`src/rtl/shift_seq_pkg.sv`:
```
// shift_seq_pkg: ALU opcode constants, shift-op encoding and FSM state type
// for the variable-amount shift sequencer.
// Optional feature macro: SHIFT_SEQ_SRA_EN (enables arithmetic right shift).
package shift_seq_pkg;

  localparam logic [5:0] CTRL_IDLE = 6'h3F;

  localparam logic [5:0] CTRL_SLL1 = 6'h0A;
  localparam logic [5:0] CTRL_SLL2 = 6'h0B;
  localparam logic [5:0] CTRL_SLL8 = 6'h0C;
  localparam logic [5:0] CTRL_SRL1 = 6'h0D;
  localparam logic [5:0] CTRL_SRL2 = 6'h0E;
  localparam logic [5:0] CTRL_SRL8 = 6'h0F;
  localparam logic [5:0] CTRL_SRA1 = 6'h10;
  localparam logic [5:0] CTRL_SRA2 = 6'h11;
  localparam logic [5:0] CTRL_SRA8 = 6'h12;

  localparam logic [1:0] OP_SLL = 2'd0;
  localparam logic [1:0] OP_SRL = 2'd1;
  localparam logic [1:0] OP_SRA = 2'd2;
  localparam logic [1:0] OP_RSV = 2'd3;

  typedef enum logic [1:0] {
    ST_IDLE  = 2'd0,
    ST_SHIFT = 2'd1,
    ST_DONE  = 2'd2
  } state_t;

  // SRA is only a legal request when the arithmetic-shift build option is on.
  function automatic logic op_supported(input logic [1:0] op);
`ifdef SHIFT_SEQ_SRA_EN
    return (op == OP_SLL) || (op == OP_SRL) || (op == OP_SRA);
`else
    return (op == OP_SLL) || (op == OP_SRL);
`endif
  endfunction

endpackage

```
`src/rtl/shift_seq_if.sv`:
```
// shift_seq_if: request/response and ALU-side signals of the shift sequencer.
// master = requester plus ALU, slave = the sequencer itself.
interface shift_seq_if;
  logic        start;
  logic [1:0]  op;
  logic [4:0]  amount;
  logic [31:0] operand;
  logic [31:0] alu_r;
  logic [5:0]  alu_ctrl;
  logic [31:0] alu_b;
  logic        busy;
  logic        done;
  logic        err;
  logic [31:0] result;

  modport master (
    output start, op, amount, operand, alu_r,
    input  alu_ctrl, alu_b, busy, done, err, result
  );

  modport slave (
    input  start, op, amount, operand, alu_r,
    output alu_ctrl, alu_b, busy, done, err, result
  );
endinterface

```
`src/rtl/shift_seq_step.sv`:
```
// shift_seq_step: combinational step selector. Picks the largest fixed ALU
// shift (8, 2 or 1) that does not exceed the remaining distance and maps it
// to the ALU opcode for the current operation.
// Optional feature macro: SHIFT_SEQ_SRA_EN.
module shift_seq_step
  import shift_seq_pkg::*;
(
  input  logic [1:0] i_op,
  input  logic [4:0] i_rem,
  output logic [5:0] o_alu_ctrl,
  output logic [4:0] o_step
);

  logic w_big;
  logic w_mid;

  assign w_big = (i_rem >= 5'd8);
  assign w_mid = (i_rem >= 5'd2);

  // Greedy step size and matching opcode; unsupported ops fall back to idle.
  always_comb begin
    o_step     = 5'd1;
    o_alu_ctrl = CTRL_IDLE;
    if (w_big) begin
      o_step = 5'd8;
    end else if (w_mid) begin
      o_step = 5'd2;
    end
    case (i_op)
      OP_SLL:  o_alu_ctrl = w_big ? CTRL_SLL8 : (w_mid ? CTRL_SLL2 : CTRL_SLL1);
      OP_SRL:  o_alu_ctrl = w_big ? CTRL_SRL8 : (w_mid ? CTRL_SRL2 : CTRL_SRL1);
`ifdef SHIFT_SEQ_SRA_EN
      OP_SRA:  o_alu_ctrl = w_big ? CTRL_SRA8 : (w_mid ? CTRL_SRA2 : CTRL_SRA1);
`endif
      default: o_alu_ctrl = CTRL_IDLE;
    endcase
  end

endmodule

```
`src/rtl/shift_seq.sv`:
```
// shift_seq: turns one 0..31-bit shift request into a sequence of fixed
// 1/2/8-bit ALU shift operations, feeding each ALU result back until the
// requested distance is applied. Owns the ALU only while busy.
// Optional feature macro: SHIFT_SEQ_SRA_EN (op=2 arithmetic right shift).
//
// state    | meaning
// ST_IDLE  | waiting for start; ALU released (idle opcode, b=0)
// ST_SHIFT | one ALU step per cycle until the remaining distance is zero
// ST_DONE  | one-cycle done pulse; result and err valid
module shift_seq
  import shift_seq_pkg::*;
#(
  parameter logic [5:0] IDLE_CTRL = CTRL_IDLE
) (
  input  logic        i_clk,
  input  logic        i_rst_n,
  shift_seq_if.slave  bus
);

  state_t      r_state;
  state_t      w_state_nxt;
  logic [1:0]  r_op;
  logic [31:0] r_acc;
  logic [4:0]  r_rem;
  logic        r_err;
  logic [31:0] r_result;

  logic [5:0]  w_step_ctrl;
  logic [4:0]  w_step;
  logic        w_start_ok;

  shift_seq_step u_step (
    .i_op       (r_op),
    .i_rem      (r_rem),
    .o_alu_ctrl (w_step_ctrl),
    .o_step     (w_step)
  );

  assign w_start_ok = (bus.amount != 5'd0) && op_supported(bus.op);

  // State register.
  always_ff @(posedge i_clk or negedge i_rst_n) begin
    if (!i_rst_n) begin
      r_state <= ST_IDLE;
    end else begin
      r_state <= w_state_nxt;
    end
  end

  // Next-state decode; zero-distance and unsupported requests skip SHIFT.
  always_comb begin
    w_state_nxt = r_state;
    case (r_state)
      ST_IDLE:  if (bus.start) w_state_nxt = w_start_ok ? ST_SHIFT : ST_DONE;
      ST_SHIFT: if (r_rem == w_step) w_state_nxt = ST_DONE;
      ST_DONE:  w_state_nxt = ST_IDLE;
      default:  w_state_nxt = ST_IDLE;
    endcase
  end

  // Datapath: latch request, accumulate ALU results, capture result on DONE entry.
  always_ff @(posedge i_clk or negedge i_rst_n) begin
    if (!i_rst_n) begin
      r_op     <= OP_SLL;
      r_acc    <= '0;
      r_rem    <= '0;
      r_err    <= 1'b0;
      r_result <= '0;
    end else begin
      case (r_state)
        ST_IDLE: begin
          if (bus.start) begin
            r_op  <= bus.op;
            r_acc <= bus.operand;
            r_rem <= bus.amount;
            r_err <= !op_supported(bus.op);
            if (!w_start_ok) r_result <= bus.operand;
          end
        end
        ST_SHIFT: begin
          r_acc <= bus.alu_r;
          r_rem <= r_rem - w_step;
          if (r_rem == w_step) r_result <= bus.alu_r;
        end
        default: ;
      endcase
    end
  end

  assign bus.busy     = (r_state != ST_IDLE);
  assign bus.done     = (r_state == ST_DONE);
  assign bus.err      = (r_state == ST_DONE) && r_err;
  assign bus.result   = r_result;
  assign bus.alu_ctrl = (r_state == ST_SHIFT) ? w_step_ctrl : IDLE_CTRL;
  assign bus.alu_b    = (r_state == ST_SHIFT) ? r_acc : 32'd0;

endmodule

```
`src/flat_wrapper.sv`:
```
// flat-port wrapper written by rule: the top's interface ports become plain ports
module shift_seq_flat import shift_seq_pkg::*;
#(
  parameter logic [5:0] IDLE_CTRL = CTRL_IDLE
)
  (i_clk, i_rst_n, bus_start, bus_op, bus_amount, bus_operand, bus_alu_r, bus_alu_ctrl, bus_alu_b, bus_busy, bus_done, bus_err, bus_result);
  shift_seq_if bus_i ();
  input  logic i_clk;
  input  logic i_rst_n;
  input wire logic [$bits(bus_i.start)-1:0] bus_start;
  input wire logic [$bits(bus_i.op)-1:0] bus_op;
  input wire logic [$bits(bus_i.amount)-1:0] bus_amount;
  input wire logic [$bits(bus_i.operand)-1:0] bus_operand;
  input wire logic [$bits(bus_i.alu_r)-1:0] bus_alu_r;
  output wire logic [$bits(bus_i.alu_ctrl)-1:0] bus_alu_ctrl;
  output wire logic [$bits(bus_i.alu_b)-1:0] bus_alu_b;
  output wire logic [$bits(bus_i.busy)-1:0] bus_busy;
  output wire logic [$bits(bus_i.done)-1:0] bus_done;
  output wire logic [$bits(bus_i.err)-1:0] bus_err;
  output wire logic [$bits(bus_i.result)-1:0] bus_result;
  assign bus_i.start = bus_start;
  assign bus_i.op = bus_op;
  assign bus_i.amount = bus_amount;
  assign bus_i.operand = bus_operand;
  assign bus_i.alu_r = bus_alu_r;
  assign bus_alu_ctrl = bus_i.alu_ctrl;
  assign bus_alu_b = bus_i.alu_b;
  assign bus_busy = bus_i.busy;
  assign bus_done = bus_i.done;
  assign bus_err = bus_i.err;
  assign bus_result = bus_i.result;
  shift_seq #(.IDLE_CTRL(IDLE_CTRL)) u_core (.i_clk(i_clk), .i_rst_n(i_rst_n), .bus(bus_i));
endmodule
```
`config.mk`:
```
export PLATFORM = asap7
export DESIGN_NAME = shift_seq_flat
export DESIGN_NICKNAME = d
export VERILOG_FILES = /design/src/rtl/shift_seq_pkg.sv /design/src/rtl/shift_seq_if.sv /design/src/rtl/shift_seq_step.sv /design/src/rtl/shift_seq.sv /design/src/flat_wrapper.sv
export SDC_FILE = /design/constraint.sdc
export NUM_CORES = 1
export LEC_CHECK = 0
export ABC_AREA = 1
export BUFFER_PORTS_ARGS = -buffer_cell BUFx2_ASAP7_75t_R
export CORE_MARGIN = 0.5
export CORE_UTILIZATION = 45
export CORNER = BC
export CTS_CLUSTER_SIZE = 10
export DETAILED_ROUTE_END_ITERATION = 16
export PLACE_DENSITY_LB_ADDON = 0.15
export SLEW_MARGIN = 20
export SYNTH_ARGS = -nofsm -noshare
export SYNTH_HDL_FRONTEND = slang
export SYNTH_SLANG_ARGS = --single-unit
```
`constraint.sdc`:
```
# times in ps, capacitances in fF
create_clock -name i_clk -period 195 [get_ports i_clk]
set_clock_uncertainty 15 [all_clocks]
set_input_delay 9.75 -clock i_clk [delete_from_list [all_inputs] [get_ports i_clk]]
set_output_delay 9.75 -clock i_clk [all_outputs]
set_load 1 [all_outputs]
```
==> run metrics, run 1 <==
n_diodes=0; Cell variety after synth=23; number of max-cap violations=0; Slew HR=0.7451; violated checks=hold timing, setup timing; Final WS setup=-23.99 ps; routed length on M4=212 um; syn_area_per_cell=0.1420 sq um; Worst Tran Pin Value=81.58 ps; vias per inst=6.256; Layout area overhead=67.02%; share of cells above drive strength 1=0.5611; Total Wirelength=1924 um; fin nets=985; vias in the first global route=6033; I/O pins=147; first-pass GRT wire length=2768 um; utilization after layout=0.7722; critical path endpoint category=flop; Leakage=66.16 nW; gr ovfl total=0; sequential share of the synthesized area=0.4165; H-tree depth=3; CTS Root Cell=BUFx4; DRT M2 WL=601 um; status=finished, violations left; DIE AREA=172.9 sq um; final setup violation count=108; Die X=13.15 um; Worst R2R Start=u_core.r_rem[4]; vias=6281; Port Buffers=145; pins over their slew limit=0; Detail Placement HPWL=1070 um; fmax=4566 MHz; Power Dens Cells=47610 nW/um^2; Synth Register Bits=73; WS Path Type=reg2reg; Tot GR Track Use=0.1243; R2R depth=9; Antenna Nets Post-Route=0; Clock Pin Slew Worst Setup and Hold Paths=18 ps; Skew-Pair Late Insertion Delay=47 ps; Num CTS Buffers=9; drt first pass iters=4; routed wl M3=1019 um; Max VDD drop=13.90 mV; critical path launch point=u_core.r_rem[4]; Syn Std Cell Area=66.44 sq um; Hold WC Path Type=in2async; setup TNS=-1606 ps; Die Y=13.15 um; final hold vios=2; final-layout fill cell count=622; Critical Path RT=213 ps; gpl congestion=0.5471; Syn Inst Count=468; crit path DAT=237 ps; commonest non-fill, non-tap cell in the layout=BUFx2; Core ar.=143.7 sq um; dpl ws=-10.25 ps; fin crit period=219.0 ps; CTS Buffer Depth=2; FP Rows=44; routed len/inst=1.916 um; pin count of the biggest net entering global routing=27; Crit Path Max Fanout=7; worst hold slack=-1.902 ps; unrepaired setup endpoints after global routing=true; Period Utilization, post-route=1.123; top layer in use=M5; 1st-iter DRT viols=87; Critical Path Source Type=flop; # DRC=0; most frequent cells in the layout=264 x BUFx2, 74 x TIEHIx1, 73 x DFFASRHQNx1; CTS tree=built; Initial Util=0.4624; CTS sink cnt=73; yosys warns=1
==> path summary, 6_finish.rpt <==
path	end	slack, ps
max	u_core.bus.result[21]	-24
min	u_core.r_op[0]	-2
max reg2reg	u_core.bus.result[21]	-24
min reg2reg	u_core.bus.result[16]	32
max in group asynchronous	u_core.bus.result[10]	138
min in group i_clk	u_core.r_acc[15]	1
==> synth_stat cells <==
cell type / n / share of area
OAI22x1: 2 / 0.0044
NOR2x2: 2 / 0.0044
AND2x2: 1 / 0.0013
INVx1: 42 / 0.028
NOR2x1: 78 / 0.10
BUFx3: 9 / 0.012
BUFx6f: 8 / 0.018
AOI21x1: 3 / 0.0053
AO21x1: 71 / 0.093
AND3x1: 35 / 0.046
DFFASRHQNx1: 73 / 0.42
XOR2x1: 2 / 0.0053
AO221x1: 1 / 0.0022
OA21x2: 3 / 0.0046
NAND2x1: 13 / 0.017
NAND3x1: 32 / 0.077
NAND2x2: 30 / 0.066
BUFx2: 20 / 0.022
NOR3x1: 1 / 0.0024
XOR2x2: 2 / 0.0048
TIEHIx1: 1 / 0.00066
INVx2: 2 / 0.0018
OAI21x1: 37 / 0.065
==> cell families after synthesis <==
logic type	after synthesis	share of synthesized area
and+or+nand+nor	192	0.3171
AOI/OAI and AO/OA	117	0.1749
buffers and inverters	81	0.08075
DFF	73	0.4165
xor gates and xnor gates	4	0.01009
other	1	0.0006583
==> layer usage <==
layer | global-route usage | vias up
M3 | 0.2629 | 503
M1 | - | 2317
M5 | 0.05326 | 0
M2 | 0.2597 | 3360
M7 | 0 | -
M6 | 0 | 0
M4 | 0.02777 | 101
==> report_power, final <==
part	total, W	switching, W	internal, W
registers	0.00120	0.000239	0.000966
clock network	0.000386	0.000205	0.000181
logic	0.00369	0.00183	0.00187
total	0.00528	0.00227	0.00301
==> area by class of cell <==
type                            instances  area [sq um]  area share
Clock inverter                          2        0.1458    0.001314
Clock buffer                           14         1.487     0.01340
Tie cell                               74         3.237     0.02917
Tap cell                               88         2.566     0.02312
Inverter                               44         2.100     0.01892
Sequential cell                        73         27.67      0.2494
Multi-Input combinational cell        313         36.87      0.3323
Timing Repair Buffer                  396         36.89      0.3324
==> worst max-delay path, cell delays in order, from the launching register on <==
cell	delay, ps
DFFASRHQNx1	50
NAND2x2	15
BUFx6f	14
NOR2x2	11
XOR2x1	22
OAI21x1	16
BUFx3	19
BUFx6f	16
NAND3x1	12
NAND2x2	11
==> repair_timing <==
| item | 4_1_cts | 5_1_grt |
|---|---|---|
| gates cloned | 5 | 12 |
| pin swaps | 13 | 11 |
| endpoints found under the setup margin | 70 | 106 |
| hold buffers | 150 | 1 |
| hold endpoints to repair | 145 | 1 |
| setup buffers | 23 | 20 |
| resized for setup | 104 | 117 |
==> metrics by stage <==
step | total power [W] | hold slack, ps | area (sq um) | cells
3_3_place_gp | 0.003683 | 8.122 | 84.21 | 782
2_1_floorplan | 0.003187 | -22.15 | 70.10 | 541
6_report | 0.005283 | -1.902 | 111.0 | 1004
5_1_grt | 0.005428 | -0.4082 | 111.0 | 1004
4_1_cts | 0.004649 | 0.04129 | 103.2 | 976
3_5_place_dp | 0.003719 | 8.823 | 84.21 | 782
==> flip-flops by register name, summed over array words and instances, names as in the netlist <==
name               flops
u_core.r_rem           5
u_core.r_op            2
u_core.bus.result     32
u_core.r_state         2
u_core.r_acc          32
No activity file was read; power rests on OpenSTA's default activity.
==> run 2, diff against run 1 <==
--- a/config.mk
+++ b/config.mk
@@ -5,7 +5,6 @@
 export SDC_FILE = /design/constraint.sdc
 export NUM_CORES = 1
 export LEC_CHECK = 0
-export ABC_AREA = 1
 export BUFFER_PORTS_ARGS = -buffer_cell BUFx2_ASAP7_75t_R
 export CORE_MARGIN = 0.5
 export CORE_UTILIZATION = 45
==> run metrics, run 2 <==
drt first pass iters=3; final setup violation count=98; share of cells above drive strength 1=0.4795; Synth async-reset ratio=1.000; Max VDD drop=11.85 mV; violated checks=hold timing, setup timing; DIE AREA=168.8 sq um; fin nets=997; Synth Register Bits=73; Final WS setup=-22.12 ps; Period Utilization, post-route=1.113; commonest non-fill, non-tap cell in the layout=BUFx2; Crit Path Max Fanout=4; sequential share of the synthesized area=0.4276; gr ovfl total=0; most frequent cells in the layout=318 x BUFx2, 74 x TIEHIx1, 73 x INVx1, 73 x DFFASRHQNx1, 45 x BUFx3; fmax=4606 MHz; Total Wirelength=1876 um; vias per inst=6.412; Syn Inst Count=471; top cells by area, synth=DFFASRHQNx1 43%, AOI22x1 7.2%, AOI21x1 6.1%, OAI21x1 6.1%, AND4x1 5.0%; gpl congestion=0.5512; yosys warns=1; cell accounting for the most synthesized area=DFFASRHQNx1; Critical Path Source Type=flop; worst hold slack=-1.216 ps; CTS tree=built; setup TNS=-1221 ps; CTS Root Cell=BUFx4; final-layout fill cell count=681; # DRC=0; CTS sink cnt=73; Antenna Nets Post-Route=0; n_diodes=0; routed len/inst=1.846 um; unrepaired setup endpoints after global routing=true; status=finished, violations left; Tot GR Track Use=0.1244; H-tree depth=3; FP Rows=44; CTS Buffer Depth=2; final hold vios=1; Initial Util=0.4565; vias in the first global route=5878; Layout area overhead=62.31%; Num CTS Buffers=9; Area after DPL=80.67 sq um; share of the synthesized area in the top cell type=0.4276; Worst Tran Pin Value=78.28 ps; Reg area=27.67 sq um; Tot Pwr=0.004851 W; Die X=12.99 um; Skew-Pair Late Insertion Delay=47 ps; WS Path Type=reg2out; vias=6515; Primary FF master, synth=DFFASRHQNx1; crit path DAT=192 ps; Slew HR=0.7554; pin count of the biggest net entering global routing=37; fin crit period=217.1 ps; Critical Path RT=170 ps; Port Buffers=145; utilization after layout=0.7410; Reg2Reg Setup Slack=-16 ps; syn_area_per_cell=0.1374 sq um; Hold WC Path Type=in2async; pins over their slew limit=0; I/O pins=147; Cell variety after synth=33; footprint of the multi-input gates=29.95 sq um; count leader, synth=INVx1; Core ar.=141.8 sq um; Leakage=59.10 nW; critical path endpoint category=primary output; number of max-cap violations=0; Syn Std Cell Area=64.72 sq um; 1st-iter DRT viols=142; Synth top cells by count=74 x INVx1, 73 x DFFASRHQNx1, 35 x AND3x1, 35 x BUFx2, 35 x NOR2x1; Die Y=12.99 um; Detail Placement HPWL=1077 um; fin area=105.0 sq um; Power Dens Cells=46180 nW/um^2; Clock Pin Slew Worst Setup and Hold Paths=18 ps; first-pass GRT wire length=2642 um
-- run 2: changes by cell type after synthesis, moves of 29 or more --
cell	previous run	this run
OR3x1	0	34
INVx1	42	74
AND4x1	0	32
AOI22x1	0	32
AOI21x1	3	34
AO21x1	71	11
NAND3x1	32	3
NOR2x1	78	35
NAND2x2	30	0
-- run 2: layout make-up --
type,instances,area share
repair buffers,413,0.3449
multi-input cells,277,0.2851
flip-flops and latches,73,0.2634
inverters,75,0.03220
tie cells,74,0.03081
well taps,88,0.02443
clock buffers,13,0.01707
clock inverters,3,0.002082
-- run 2: critical path: stages (launching register included) --
cell and delay, ps:
DFFASRHQNx1 44, BUFx6f 18, INVx6 7, AND2x4 14, BUFx6f 11, AND5x1 30, INVx1 7, BUFx3 13
-- run 2: worst paths after layout --
check / startpoint / depth (start not counted) / endpoint
setup / recovery: u_core.r_state[0] / 7 / bus_alu_ctrl[2]
hold / removal: i_rst_n / 5 / u_core.r_acc[7]
setup reg to reg: u_core.r_state[0] / 9 / u_core.bus.result[25]
hold reg to reg: u_core.bus.result[26] / 1 / u_core.bus.result[26]
max in group asynchronous: i_rst_n / 6 / u_core.bus.result[18]
min in group i_clk: bus_operand[11] / 6 / u_core.r_acc[11]
-- run 2: routing by layer --
| layer | global-route usage | wire (um) | up-vias |
|---|---|---|---|
| M2 | 0.2815 | 654 | 3463 |
| M5 | 0.04606 | 81 | 0 |
| M1 | - | - | 2435 |
| M6 | 0 | 0 | 0 |
| M3 | 0.2538 | 937 | 517 |
| M7 | 0 | 0 | - |
| M4 | 0.02674 | 203 | 100 |
-- run 2: power by group --
group          total [W]  leakage [nW]  switching (W)  internal [W]
Sequential       0.00130          8.86       0.000267       0.00103
Combinational    0.00310          48.6        0.00149       0.00161
Clock           0.000451          1.67       0.000207      0.000244
Total            0.00485          59.1        0.00197       0.00288
-- run 2: logic make-up (layout without fill, tap and decap cells) --
group           count (synthesis)  in the layout  synth area share
compound gates                123            123            0.2345
flops                          73             73            0.4276
xor+xnor                        2              2          0.005181
other cells                     1             74         0.0006758
buf+inv                       120            504            0.1149
simple gates                  152            152            0.2172
-- run 2: through the flow --
| step | worst slack (ps) | std cells |
|---|---|---|
| 6_report | -22.12 | 1016 |
| 5_1_grt | -27.99 | 1016 |
| 4_1_cts | -22.96 | 957 |
| 3_5_place_dp | 4.822 | 764 |
| 3_3_place_gp | 6.448 | 764 |
| 2_1_floorplan | 1.770 | 544 |
-- run 2: what timing repair did --
item / CTS / global route
pin swaps: 4 / 33
setup buffers: 16 / 21
gates resized for setup: 33 / 80
hold buffers: 161 / 27
endpoints found under the setup margin: 40 / 106
endpoints found under the hold margin: 122 / 25
gates cloned: 1 / 13
==> run 3, diff against run 2 <==
--- a/config.mk
+++ b/config.mk
@@ -12,6 +12,7 @@
 export CTS_CLUSTER_SIZE = 10
 export DETAILED_ROUTE_END_ITERATION = 16
 export PLACE_DENSITY_LB_ADDON = 0.15
+export REMOVE_ABC_BUFFERS = 1
 export SLEW_MARGIN = 20
 export SYNTH_ARGS = -nofsm -noshare
 export SYNTH_HDL_FRONTEND = slang
==> run metrics, run 3 (synthesis gave the netlist of run 2 again) <==
fin nets=991; H-tree depth=3; crit path DAT=195 ps; Clock Pin Slew Worst Setup and Hold Paths=18 ps; routed length on M4=222 um; CTS Buffer Depth=2; fmax=4545 MHz; Max VDD drop=11.88 mV; dpl ws=2.711 ps; status=finished, violations left; Leakage=55.83 nW; Num CTS Buffers=9; final hold vios=2; Die X=12.99 um; routed wl M3=989 um; # DRC=0; Tot GR Track Use=0.1274; drt first pass iters=4; Worst Tran Pin Value=117.4 ps; top layer in use=M5; vias in the first global route=6216; Core ar.=141.8 sq um; Final WS setup=-25.02 ps; vias=6535; Layout area overhead=58.80%; CTS Root Cell=BUFx4; number of max-cap violations=0; FP Rows=44; gpl congestion=0.5595; Reg2Reg Setup Slack=-22 ps; Crit Path Max Fanout=17; worst-path cell chain=BUFx3, NAND2x2, BUFx12f, NOR2x1, BUFx2; Antenna Nets Post-Route=0; Detail Placement HPWL=1077 um; Power Dens Cells=45740 nW/um^2; CP peak stage delay=54 ps; Critical Path Source Type=flop; fin crit period=220.0 ps; critical path endpoint category=primary output; CTS sink cnt=73; Initial Util=0.4565; 1st-iter DRT viols=121; violated checks=hold timing, setup timing; pins over their slew limit=0; Buf+Inv Stages, Crit Path=3; Hold WC Path Type=in2async; Total Wirelength=1855 um; Critical Path RT=170 ps; crit path max-delay cell type=DFFASRHQNx1; Period Utilization, post-route=1.128; vias per inst=6.470; unrepaired setup endpoints after global routing=true; Die Y=12.99 um; Top Family by Delay on Critical Path=buffers and inverters; Port Buffers=145; commonest non-fill, non-tap cell in the layout=BUFx2; pin count of the biggest net entering global routing=47; DRT M2 WL=579 um; share of cells above drive strength 1=0.4794; WS Path Type=reg2out; CTS tree=built; most frequent cells in the layout=327 x BUFx2, 74 x TIEHIx1, 73 x INVx1, 73 x DFFASRHQNx1, 42 x BUFx3; final setup violation count=102; first-pass GRT wire length=2734 um; Slew HR=0.6332; gr ovfl total=0; worst hold slack=-2.712 ps; DIE AREA=168.8 sq um; Skew-Pair Late Insertion Delay=48 ps; I/O pins=147; routed len/inst=1.837 um; n_diodes=0
run 3: layer usage:
layer | vias up | global-route usage
M7 | - | 0
M6 | 0 | 0
M5 | 0 | 0.02995
M4 | 96 | 0.03638
M3 | 547 | 0.2862
M2 | 3468 | 0.2624
M1 | 2424 | -
run 3: worst paths after layout:
check / start / endpoint / cells past startpoint
setup / recovery: u_core.r_state[1] / bus_alu_b[31] / 5
hold / removal: i_rst_n / u_core.r_acc[11] / 5
setup reg to reg: u_core.r_state[0] / u_core.bus.result[15] / 8
hold reg to reg: u_core.bus.result[16] / u_core.bus.result[16] / 1
max in group asynchronous: i_rst_n / u_core.r_acc[18] / 6
min in group i_clk: bus_operand[7] / u_core.bus.result[7] / 6
run 3: what timing repair did:
action	in CTS	in global routing
pin swaps	3	11
endpoints found under the hold margin	145	23
endpoints found under the setup margin	49	105
gates resized for setup	22	48
setup buffers	20	16
cloned	1	12
hold buffers	161	26
run 3: power by group:
part           internal, W  switching, W
registers          0.00103      0.000281
clock network     0.000206      0.000209
logic              0.00150       0.00148
total              0.00273       0.00197
run 3: final cells by class:
cell class / instances / area (sq um)
Fill cell: 656 / 39.00
Clock inverter: 3 / 0.2479
Sequential cell: 73 / 27.67
Inverter: 75 / 3.324
Timing Repair Buffer: 407 / 34.04
Multi-Input combinational cell: 277 / 30.11
Tap cell: 88 / 2.566
Clock buffer: 13 / 1.575
Tie cell: 74 / 3.237
run 3: through the flow:
stage          area (sq um)  utilization  total power (W)  setup TNS (ps)  std cells
3_5_place_dp          80.15       0.5653         0.003567               0        760
6_report              102.8       0.7249         0.004701           -1548       1010
5_1_grt               102.8       0.7249         0.004852           -2012       1010
3_3_place_gp          80.15       0.5653         0.003543               0        760
2_1_floorplan         63.79            -         0.002758          -28611        499
4_1_cts               96.61       0.6814         0.004305          -806.3        958
run 3: tightest hold or removal path, stage by stage:
cell	delay [ps]
BUFx2	10
BUFx2	11
BUFx2	11
BUFx2	12
BUFx3	34
